## config.mk

```make
export PLATFORM = ihp-sg13g2
export DESIGN_NAME = multicycle_control
export DESIGN_NICKNAME = d
export VERILOG_FILES = /design/src/rtl/cpu_pkg.sv /design/src/rtl/control_decode.sv /design/src/rtl/multicycle_control.sv
export SDC_FILE = /design/constraint.sdc
export NUM_CORES = 1
export LEC_CHECK = 0
export BUFFER_PORTS_ARGS = -buffer_cell sg13g2_buf_2
export CORE_MARGIN = 22
export CORE_UTILIZATION = 39
export DETAILED_ROUTE_END_ITERATION = 12
export SYNTH_ARGS = -nofsm -noshare
export SYNTH_HDL_FRONTEND = slang
export SYNTH_SLANG_ARGS = --single-unit
```

## constraint.sdc

```tcl
create_clock -name clk -period 1.4 [get_ports clk]
set_input_delay 0.28 -clock clk [delete_from_list [all_inputs] [get_ports clk]]
set_output_delay 0.28 -clock clk [all_outputs]
set_load 0.05 [all_outputs]
```

## src/rtl/cpu_pkg.sv

```systemverilog
// cpu_pkg: shared ALU mode codes, opcode constants and FSM encodings for the multicycle controller.
package cpu_pkg;
  localparam logic [2:0] ALU_MODE_ADD      = 3'd0;
  localparam logic [2:0] ALU_MODE_SHIFT    = 3'd1;
  localparam logic [2:0] ALU_MODE_NOT      = 3'd2;
  localparam logic [2:0] ALU_MODE_AND      = 3'd3;
  localparam logic [2:0] ALU_MODE_OR       = 3'd4;
  localparam logic [2:0] ALU_MODE_XOR      = 3'd5;
  localparam logic [2:0] ALU_MODE_BYPASS_A = 3'd6;
  localparam logic [4:0] OP_ADD    = 5'b00000;
  localparam logic [4:0] OP_ADDI   = 5'b00001;
  localparam logic [4:0] OP_SHIFT  = 5'b00010;
  localparam logic [4:0] OP_NOT    = 5'b01000;
  localparam logic [4:0] OP_AND    = 5'b01010;
  localparam logic [4:0] OP_OR     = 5'b01100;
  localparam logic [4:0] OP_XOR    = 5'b01110;
  localparam logic [4:0] OP_CPY    = 5'b10000;
  localparam logic [4:0] OP_CPYPC  = 5'b10001;
  localparam logic [4:0] OP_LB     = 5'b10010;
  localparam logic [4:0] OP_SB     = 5'b10011;
  localparam logic [4:0] OP_JMPADR = 5'b10100;
  localparam logic [4:0] OP_JMPREL = 5'b11000;
  localparam logic [4:0] OP_BLT    = 5'b11010;
  localparam logic [4:0] OP_BGE    = 5'b11011;
  localparam logic [4:0] OP_BEQ    = 5'b11100;
  localparam logic [4:0] OP_BNEQ   = 5'b11101;
  localparam logic [4:0] OP_HALT   = 5'b11111;
  typedef enum logic [2:0] {S_IDLE, S_FETCH, S_DECODE, S_EXEC, S_MEM, S_WB, S_HALT} state_t;
  // CL_ALU also covers cpy/cpypc: every instruction that retires through WB with the ALU result
  typedef enum logic [2:0] {CL_ALU, CL_LB, CL_SB, CL_JMP, CL_BR, CL_HALT} class_t;
endpackage

```

## src/rtl/control_decode.sv

```systemverilog
// control_decode: combinational opcode decode into ALU controls, instruction class and illegal flag.
module control_decode
  import cpu_pkg::*;
(
  input  logic [4:0] opcode,
  output logic [2:0] alu_mode,
  output logic       alu_a_sel,
  output logic       alu_b_sel,
  output class_t     op_class,
  output logic       illegal
);
  always_comb begin
    alu_mode = ALU_MODE_ADD;
    alu_a_sel = 1'b0;
    alu_b_sel = 1'b0;
    op_class = CL_ALU;
    illegal = 1'b0;
    casez (opcode)
      5'b0000?: alu_b_sel = opcode[0];
      5'b0001?: begin alu_mode = ALU_MODE_SHIFT; alu_b_sel = opcode[0]; end
      5'b0100?: begin alu_mode = ALU_MODE_NOT; alu_b_sel = opcode[0]; end
      5'b0101?: begin alu_mode = ALU_MODE_AND; alu_b_sel = opcode[0]; end
      5'b0110?: begin alu_mode = ALU_MODE_OR; alu_b_sel = opcode[0]; end
      5'b0111?: begin alu_mode = ALU_MODE_XOR; alu_b_sel = opcode[0]; end
      5'b10000: alu_mode = ALU_MODE_BYPASS_A;
      5'b10001: begin alu_mode = ALU_MODE_BYPASS_A; alu_a_sel = 1'b1; end
      5'b10010: begin alu_mode = ALU_MODE_BYPASS_A; op_class = CL_LB; end
      5'b10011: begin alu_mode = ALU_MODE_BYPASS_A; op_class = CL_SB; end
      5'b1010?: begin alu_mode = ALU_MODE_BYPASS_A; op_class = CL_JMP; end
      5'b11000: begin alu_a_sel = 1'b1; alu_b_sel = 1'b1; op_class = CL_JMP; end
      5'b1101?, 5'b1110?: begin alu_a_sel = 1'b1; alu_b_sel = 1'b1; op_class = CL_BR; end
      5'b11111: op_class = CL_HALT;
      default: illegal = 1'b1;
    endcase
  end
endmodule

```

## src/rtl/multicycle_control.sv

```systemverilog
// multicycle_control: FETCH/DECODE/EXEC/MEM/WB sequencer with memory wait timeout and sticky status.
module multicycle_control
  import cpu_pkg::*;
#(
  parameter int MEM_TIMEOUT = 15,
  parameter bit FETCH_HS = 1'b1
) (
  input  logic       clk,
  input  logic       rst,
  input  logic       run,
  input  logic [4:0] opcode,
  input  logic       flag_lt,
  input  logic       flag_zero,
  input  logic       mem_ready,
  output logic [2:0] alu_mode,
  output logic       alu_a_sel,
  output logic       alu_b_sel,
  output logic       rf_write_en,
  output logic       rf_write_sel,
  output logic       mem_req,
  output logic       mem_write_en,
  output logic       mem_fetch,
  output logic       ir_write_en,
  output logic       pc_inc_en,
  output logic       pc_load_en,
  output logic       halted,
  output logic       illegal_op,
  output logic       bus_error
);
  localparam int CW = $clog2(MEM_TIMEOUT + 1);
  state_t state;
  logic [4:0] op_q;
  logic [CW-1:0] cnt;
  logic [2:0] d_mode;
  logic d_a, d_b, d_ill;
  class_t d_cls;
  // DECODE looks at the live opcode to catch reserved codes; afterwards only the captured copy matters
  control_decode u_dec (
    .opcode(state == S_DECODE ? opcode : op_q),
    .alu_mode(d_mode),
    .alu_a_sel(d_a),
    .alu_b_sel(d_b),
    .op_class(d_cls),
    .illegal(d_ill)
  );
  logic in_exec, waiting, tmo, taken;
  assign in_exec = state == S_EXEC || state == S_MEM || state == S_WB;
  assign waiting = (state == S_FETCH && FETCH_HS) || state == S_MEM;
  assign tmo = !mem_ready && cnt == CW'(MEM_TIMEOUT - 1);
  assign taken = op_q[2] ? flag_zero ^ op_q[0] : flag_lt ^ op_q[0];
  always_ff @(posedge clk or posedge rst) begin
    if (rst) begin
      state <= S_IDLE;
      op_q <= '0;
      cnt <= '0;
      illegal_op <= 1'b0;
      bus_error <= 1'b0;
    end else begin
      cnt <= (waiting && !mem_ready) ? cnt + 1'b1 : '0;
      case (state)
        S_IDLE: if (run) state <= S_FETCH;
        S_FETCH:
          if (!FETCH_HS || mem_ready) state <= S_DECODE;
          else if (tmo) begin state <= S_HALT; bus_error <= 1'b1; end
        S_DECODE: begin
          op_q <= opcode;
          if (d_ill) begin state <= S_HALT; illegal_op <= 1'b1; end
          else state <= S_EXEC;
        end
        S_EXEC: state <= d_cls == CL_ALU ? S_WB : (d_cls == CL_LB || d_cls == CL_SB) ? S_MEM :
                         d_cls == CL_HALT ? S_HALT : S_FETCH;
        S_MEM:
          if (mem_ready) state <= d_cls == CL_LB ? S_WB : S_FETCH;
          else if (tmo) begin state <= S_HALT; bus_error <= 1'b1; end
        S_WB: state <= S_FETCH;
        S_HALT: if (run) begin state <= S_FETCH; illegal_op <= 1'b0; bus_error <= 1'b0; end
        default: state <= S_IDLE;
      endcase
    end
  end
  assign alu_mode = in_exec ? d_mode : ALU_MODE_ADD;
  assign alu_a_sel = in_exec && d_a;
  assign alu_b_sel = in_exec && d_b;
  assign mem_fetch = state == S_FETCH;
  assign mem_req = waiting;
  assign mem_write_en = state == S_MEM && d_cls == CL_SB;
  assign ir_write_en = state == S_FETCH && (!FETCH_HS || mem_ready);
  assign rf_write_en = state == S_WB;
  assign rf_write_sel = state == S_WB && d_cls == CL_LB;
  assign pc_load_en = state == S_EXEC && (d_cls == CL_JMP || (d_cls == CL_BR && taken));
  assign pc_inc_en = (state == S_EXEC && (d_cls == CL_HALT || (d_cls == CL_BR && !taken))) ||
                     (state == S_MEM && d_cls == CL_SB && mem_ready) || state == S_WB;
  assign halted = state == S_HALT;
endmodule

```

==> Word-level counts from Yosys, hierarchy flattened <==
Cells that the tools add are included.
{ "totals": {"ff_bits": 14, "input_bits": 11, "output_inout_bits": 16} }
{ "op_classes": {"addsub": 1, "n_reduce_logical": 38, "muxes": 24, "bitwise_logic": 2, "n_eq_ne": 31} }
{ "op_table": {"columns": ["cell", "count"], "rows": [
  ["3-bit case mux with 6 select lines", 2],
  ["5-bit equality test, second input constant", 6],
  ["3-bit two-way mux", 10],
  ["4-bit by 3-bit equality test with 1-bit output, second input constant", 4],
  ["4-bit equality test, second input constant", 4],
  ["3-bit equality test, second input constant", 5],
  ["3-bit case mux with 5 select lines", 1],
  ["15-bit OR reduction", 1],
  ["3-bit by 2-bit equality test with 1-bit output, second input constant", 4],
  ["1-bit logical AND", 12],
  ["1-bit logical OR", 8],
  ["2-bit OR reduction", 4],
  ["3-bit by 1-bit equality test with 1-bit output, second input constant", 2],
  ["3-bit logical NOT", 2],
  ["1-bit two-way mux", 6],
  ["2-bit inequality test, second input constant", 3],
  ["1-bit case mux with 2 select lines", 3],
  ["6-bit OR reduction", 1],
  ["5-bit two-way mux", 1],
  ["5-bit OR reduction", 1],
  ["4-bit by 1-bit adder with 4-bit output, second input constant", 1],
  ["4-bit by 1-bit equality test with 1-bit output, second input constant", 1],
  ["4-bit logical NOT", 1],
  ["4-bit two-way mux", 1],
  ["other kinds (8)", 12]
]} }

==> Depth between registers and ports, before layout <==
Gate-level depths: netlist of run 1.
{ "logic_depth": {"depth_word": 11, "depth_mapped": 7, "depth_no_buf": 6} }

==> By module <==
From an unflattened synthesis of run 1, not the netlist that was laid out.
{ "unflattened": {"hier_cells": 152, "area_unflattened_um2": 2164.4} }
{ "by_module_without_submodules": {"columns": ["module", "area_per_inst_um2", "cells_each", "instances", "seq_area_each_um2"], "rows": [
  ["multicycle_control", 1700.0, 108, 1, 685.8],
  ["control_decode", 464.4, 44, 1, 0.0]
]} }

==> Worst setup path before layout of run 1 <==
OpenSTA, ideal clock, no wires.
{ "synth_path": {"path_type": "register -> output", "startpoint": "register state[1]", "endpoint": "output rf_write_sel", "path_slack_ns": -0.143, "n_path_buf": 2, "arrival_ns": 1.263, "stages_incl_launch_ff": 5, "cell_sequence": "dfrbpq_1 > buf_4 > buf_1 > nor3_1 > and2_1"} }
{ "synth_rtl": {"columns": ["item", "line_no", "text"], "rows": [
  ["start: declaration", "multicycle_control.sv:31", "state_t state;"],
  ["start signal: assignment", "multicycle_control.sv:70", "S_EXEC: state <= d_cls == CL_ALU ? S_WB : (d_cls == CL_LB || d_cls == CL_SB) ? S_MEM :"],
  ["start signal: assignment", "multicycle_control.sv:73", "if (mem_ready) state <= d_cls == CL_LB ? S_WB : S_FETCH;"],
  ["3-bit equality test", null, null],
  ["named net rf_write_en", "multicycle_control.sv:18", "output logic rf_write_en,"],
  ["1-bit logical AND", "multicycle_control.sv:89", "assign rf_write_sel = state == S_WB && d_cls == CL_LB;"],
  ["end: declaration", "multicycle_control.sv:19", "output logic rf_write_sel,"]
]} }
The timed path passes the listed nets, and every way through them passes these cells.

==> Worst setup path in the final report of run 1 <==
{ "layout_path": {"startpoint": "register state[0]", "endpoint": "output alu_b_sel"} }
{ "layout_between": {"elab_chain_cells": 6} }
{ "layout_lines": {"columns": ["item", "line_no", "text"], "rows": [
  ["3-bit by 2-bit equality test with 1-bit output", "multicycle_control.sv:39", ".opcode(state == S_DECODE ? opcode : op_q),"],
  ["5-bit two-way mux", null, null],
  ["4-bit by 1-bit equality test with 1-bit output (tied with other cells)", "control_decode.sv:18", "casez (opcode)"],
  ["6-bit OR reduction (no source line) or 3-bit OR reduction (tied branches)", null, null],
  ["1-bit case mux with 2 select lines", "control_decode.sv:18", null],
  ["1-bit logical AND *", "multicycle_control.sv:83", "assign alu_b_sel = in_exec && d_b;"],
  ["end: declaration", "multicycle_control.sv:17", "output logic alu_b_sel,"]
]} }
Every way passes the cells marked *; elsewhere a longest branch is shown, timed or not.

==> reports/results.ini, run 1 <==
[detailed_routing]
post-route-drc-count=0
via_per_inst=6.17
wire_per_inst_um=24.3
metal3_wirelength_um=2010
drt_wl_total_um=5060
dr.pass1.iters=4
ant_nets=0
dr.first_iter.drc_count=90
wl_metal4_um=242
wl_metal2_um=2810
vias=1284

[synth]
synth_area_leaders=dfrbpq_1, o21ai_1, mux2_2, a21oi_1, nand2b_1
syn-num-nets=164
synth_sequential_area_ratio=0.329
yosysTopAreaCell=dfrbpq_1
syn_area_sq_um=2090
ys_seq_elements=14
synth_common_cells=dfrbpq_1, inv_1, o21ai_1
syn_avg_cell_area_sq_um=13.6
synth_cell_types=32
synthDominantCellAreaShare=0.329
synthCells=153
synth_flop_cell=dfrbpq_1
ys_warn_count=1

[global_route]
grt_pass1_wl_um=7800
grt-ovfl-total=0
grt_pass1_vias=1255
track_usage=0.0502
antenna_found_initial=0
grt_max_degree=9

[place]
port_buffers=26
place.gp.congestion=0.493
place_ws_ns=0.0240
dp_hpwl_um=3830

[critical_path]
arrival_ns=1.26
worst-path-buf-inv=2
crit_type=reg2out
cp-start-kind=flop
cp_max_fo=6
crit_slowest_cell=mux2_2
cpPeakStageDelay_ns=0.22
crit_family=simple AND/OR/NAND/NOR gates
endpoint_kind=output port
path_cells=nor2_2 > nand2_2 > mux2_2 > buf_2 > a21oi_2 > nor4_2 > buf_8
crit_required_ns=1.12

[power]
seqPwrFrac=0.329
p_per_area_nw_per_um2=982
p_comb_frac=0.605
power.switching_mw=1.13
p_leak_nw=175
switching_share=0.429
power.internal_mw=1.51
ir_drop_v=0.0159
p_clk_frac=0.066

[finish]
area_growth_pct=29.2
post_route_cells_drive_above_1_share=0.317
regArea_sq_um=693
fillers=311
antennaDiodeCount=0
layout.nets=220
fin_util=0.515
multi_input_area_sq_um=1310

[sta]
relSlewSlack=0.924
finalHoldViolations=0
fin_crit_ns=1.54
final.setup.worst_slack_ns=-0.135
fin_skew_ns=0.00531
period_share=1.10
tightest_slew_ns=0.192
rsz0062_at_grt=yes
drv_fanout=0
report.final.slew_viol_count=0
setup_viol=6
fmax_mhz=651

[floorplan]
tap-cell-count=0
start_util=0.398
coreArea_sq_um=5240
die_y_um=117
num_io_pins=27
num_rows=19
die_w_um=117
die-area_sq_um=13700

[job]
drv_cap=0

[cts]
cts_hold_buf=0
h-tree-depth=1
cts.clk_slew.worst_paths_ns=0.05
cts_tree=done
cts_max_path_buffers=2
worstSkewPairLatency_ns=0.18
cts_num_sinks=14
clockRootBuffer=buf_4
cts_inserted_buffers=3

[status]
status=finished with violations
violations=negative setup slack

[min_path]
hp-class=reg2reg

## tightest hold or removal path: cells and delay by family, from the launching register on
kind	cells	cell delay, ns
flops	1	0.19
simple gates	2	0.08
## routing by layer
metal / track usage / up-vias / part of all wire
Metal4: 0 / 0 / 0.048
Metal5: 0 / - / 0
Metal1: - / 649 / -
Metal2: 0.141 / 595 / 0.56
Metal3: 0.0693 / 40 / 0.40
## cells in the final DEF (no fill, tap or decap), types with 3 or more instances in the layout
master,instances
buf_4,7
nand2b_1,11
and2_1,5
xnor2_1,5
nand2_1,10
dfrbpq_2,4
nor3_1,5
o21ai_1,14
mux2_2,6
nand3_1,8
buf_2,25
a22oi_1,3
dfrbpq_1,10
inv_1,14
nor2b_1,3
buf_1,22
buf_8,5
nand2_2,3
nor2_2,6
nor2_1,8
nor4_2,3
a21oi_1,10
## power groups by stage
| stage | sequential [mW] | combinational, mW | clock (mW) |
|---|---|---|---|
| CTS | 0.867 | 1.48 | 0.178 |
| finish | 0.870 | 1.60 | 0.174 |
| global route | 0.885 | 1.72 | 0.190 |
| floorplan | 0.841 | 1.02 | 0 |
| global placement | 0.868 | 1.29 | 0 |
| detailed placement | 0.876 | 1.31 | 0 |
## state kept, by name (all words and copies together), names as in the netlist
| signal | cells |
|---|---|
| op_q | 5 |
| state | 3 |
| illegal_op | 1 |
| cnt | 4 |
| bus_error | 1 |
## kinds of logic (layout without fill, tap and decap cells)
family / Yosys count / after routing / synth area share
and+or+nand+nor: 72 / 72 / 0.314
AOI/OAI and AO/OA: 33 / 33 / 0.155
xor gates and xnor gates: 7 / 7 / 0.0487
DFF: 14 / 14 / 0.329
buffers and inverters: 19 / 74 / 0.0791
muxes: 8 / 8 / 0.0748
## repair_timing
action,CTS,global route
setup endpoints to repair,7,9
pin swaps,7,7
setup buffers,11,4
endpoints found under the hold margin,0,0
resized for setup,17,15
## layout make-up
cell class                      instances  share of cell area
Multi-Input combinational cell        120               0.486
Sequential cell                        14               0.257
Timing Repair Buffer                   55               0.206
Clock buffer                            4              0.0188
Inverter                               15              0.0323
## metrics by stage
stage / hold slack [ns] / cells / power, mW / setup TNS, ns / cell area, sq um
2_1_floorplan: 0.272 / 153 / 1.87 / -0.131 / 2100
3_3_place_gp: 0.280 / 189 / 2.15 / 0 / 2360
3_5_place_dp: 0.285 / 189 / 2.19 / 0 / 2360
4_1_cts: 0.301 / 204 / 2.53 / -0.419 / 2590
5_1_grt: 0.325 / 208 / 2.80 / -1.06 / 2700
6_report: 0.296 / 208 / 2.65 / -0.587 / 2700
## path summary, 6_finish.rpt
check                            from    endpoint  slack, ns  cells past startpoint
max                          state[0]   alu_b_sel      -0.14                      7
min                        illegal_op  illegal_op       0.30                      2
max reg2reg                  state[2]      cnt[0]       0.35                      6
min reg2reg                illegal_op  illegal_op       0.30                      2
max in group asynchronous         rst      cnt[0]       0.75                      3
min in group asynchronous         rst     op_q[2]       0.44                      2
No activity file was read; power rests on OpenSTA's default activity.
==> run 2: changes to the inputs <==
==> constraint.sdc (replaced) <==
create_clock -name clk -period 1.4 [get_ports clk]
set_input_delay 0.28 -clock clk [delete_from_list [all_inputs] [get_ports clk]]
set_output_delay 0.28 -clock clk [all_outputs]
set_load 0.01 [all_outputs]
==> run 2 against run 1 <==
The run still ends with negative setup slack unresolved. Wire length decreased by 5.6%. Sequential power down 2%. Clock power fell by 6%. Critical path depth unchanged. Non-clock buffer count is 3 lower. First-iteration DRC count decreased by 8.9%. Global-route usage fell by 0.30 points. Sequential share of layout area rose by 1.7 points. Register-to-register slack got worse by 0.03 ns. Final cell count decreased by 1.9%. Fmax up 6.2%. Combinational power shrank 23%. Critical path type unchanged.
==> reports/results.ini, run 2 (synthesis results as in run 1) <==
[status]
status=finished with violations
violations=negative setup slack

[sta]
drv_fanout=0  ; unchanged
finalHoldViolations=0  ; unchanged
fin_crit_ns=1.45  ; -0.0894 ns
rsz0062_at_grt=yes
tightest_slew_ns=0.180  ; -0.0119 ns
setup_viol=5  ; -1
holdWs_ns=0.292  ; -0.00424 ns
fmax_mhz=692  ; +6.2%
final.setup.worst_slack_ns=-0.0457  ; +0.0894 ns
fin_skew_ns=0.00277  ; -0.00254 ns
setup-tns-final_ns=-0.146  ; +0.442 ns
report.final.slew_viol_count=0  ; unchanged
relSlewSlack=0.928  ; +0.00475
period_share=1.03  ; -0.0638

[place]
dp_hpwl_um=3800  ; -0.87%
place_ws_ns=0.0800  ; +0.0560 ns
port_buffers=26  ; unchanged
dp_cells=185  ; -2.1%
place.gp.congestion=0.491  ; -0.43%
dpl_cell_area_sq_um=2320  ; -2.1%

[finish]
largest_reg_flops=5  ; unchanged
top_regs=op_q: 5 flops, cnt: 4 flops, state: 3 flops
fin_util=0.483  ; -0.0312
area_growth_pct=21.4
post_route_cells_drive_above_1_share=0.284  ; -0.0330
antennaDiodeCount=0  ; unchanged
largest-register=op_q
final_cells=204  ; -1.9%
fillers=315  ; +1.3%
final_cell_mix=buf_2, buf_1, inv_1, o21ai_1, nand2b_1
layout.nets=217  ; -1.4%
layout_commonest_cell=buf_2
final_area_sq_um=2530  ; -6.1%

[global_route]
grt_pass1_wl_um=7410  ; -5.0%
track_usage=0.0472  ; -0.00299
antenna_found_initial=0  ; unchanged
grt_max_degree=9  ; unchanged
grt_pass1_vias=1228  ; -2.2%
grt-ovfl-total=0  ; unchanged

[detailed_routing]
vias=1226  ; -4.5%
dr.pass1.iters=4  ; unchanged
metal3_wirelength_um=1810  ; -10%
dr.first_iter.drc_count=82  ; -8.9%
wire_per_inst_um=23.4  ; -3.8%
via_per_inst=6.01  ; -2.6%
wl_metal4_um=199  ; -18%
drt_wl_total_um=4770  ; -5.6%
post-route-drc-count=0  ; unchanged
ant_nets=0  ; unchanged
wl_metal2_um=2750  ; -2.1%

[floorplan]
num_io_pins=27  ; unchanged
start_util=0.398  ; unchanged
die_y_um=117  ; unchanged
die_w_um=117  ; unchanged
num_rows=19  ; unchanged
die-area_sq_um=13700  ; unchanged
tap-cell-count=0  ; unchanged
coreArea_sq_um=5240  ; unchanged

[critical_path]
cpPeakStageDelay_ns=0.20  ; -0.02 ns
arrival_ns=1.17  ; -0.09 ns
path_cells=nand2b_1 > o21ai_1 > nand2_2 > buf_1 > nand2b_1 > a21oi_2 > buf_2
cp-start-kind=flop
crit_start=state[0]
crit_slowest_cell=dfrbpq_2
path_common_cell=nand2b_1
endpoint_kind=output port
crit_type=reg2out
worst-path-buf-inv=2  ; unchanged
crit_family=simple AND/OR/NAND/NOR gates
worstReg2RegStart=op_q[2]
crit_required_ns=1.12  ; about the same
cp_max_fo=7  ; +1

[cts]
cts.clk_slew.worst_paths_ns=0.05  ; about the same
cts_num_sinks=14  ; unchanged
cts_hold_buf=0  ; unchanged
clockRootBuffer=buf_4
cts_max_path_buffers=2  ; unchanged
cts_inserted_buffers=3  ; unchanged
h-tree-depth=1  ; unchanged
cts_tree=done
worstSkewPairLatency_ns=0.18  ; about the same

[min_path]
min-delay-start=illegal_op
hp-class=reg2reg

[power]
p_per_area_nw_per_um2=887  ; -9.6%
p_leak_nw=182  ; +4.1%
ir_drop_v=0.00381  ; -76%
power.total_mw=2.25  ; -15%

[job]
drv_cap=0  ; unchanged

[run 2: layout make-up]
| class | instances | area [sq um] | area share |
|---|---|---|---|
| flip-flops and latches | 14 | 693 | 0.274 |
| clock buffers | 3 | 43.5 | 0.0172 |
| inverters | 15 | 87.1 | 0.0344 |
| repair buffers | 52 | 435 | 0.172 |
| multi-input cells | 120 | 1270 | 0.503 |
[run 2: report_power, final]
group / internal (mW) / switching (mW)
Combinational: 0.559 / 0.671
Clock: 0.0792 / 0.0834
Sequential: 0.743 / 0.111
[run 2: what timing repair did]
item,in CTS,in global routing
setup endpoints to repair,6,9
gates cloned,0,0
setup buffers,12,4
resized for setup,7,8
endpoints found under the hold margin,0,0
pin swaps,11,6
[run 2: metal layers]
layer	share of wire	GRT usage	vias to the layer above
Metal5	0.0034	0	-
Metal4	0.042	0.00417	2
Metal3	0.38	0.0664	39
Metal2	0.58	0.127	543
Metal1	-	-	642
[run 2: path summary, 6_finish.rpt]
path	cells past startpoint	to	slack, ns
max	7	alu_mode[2]	-0.05
min	2	illegal_op	0.29
max reg2reg	6	state[2]	0.32
min reg2reg	2	illegal_op	0.29
max in group asynchronous	3	state[1]	0.74
min in group asynchronous	2	op_q[2]	0.44
[run 2: worst reg2reg max path, stage delays in order, from the launching register on]
cell and delay [ns]:
dfrbpq_2 0.21, buf_2 0.10, or2_1 0.16, nor3_1 0.17, nand2b_1 0.12, a221oi_1 0.07, o21ai_1 0.13
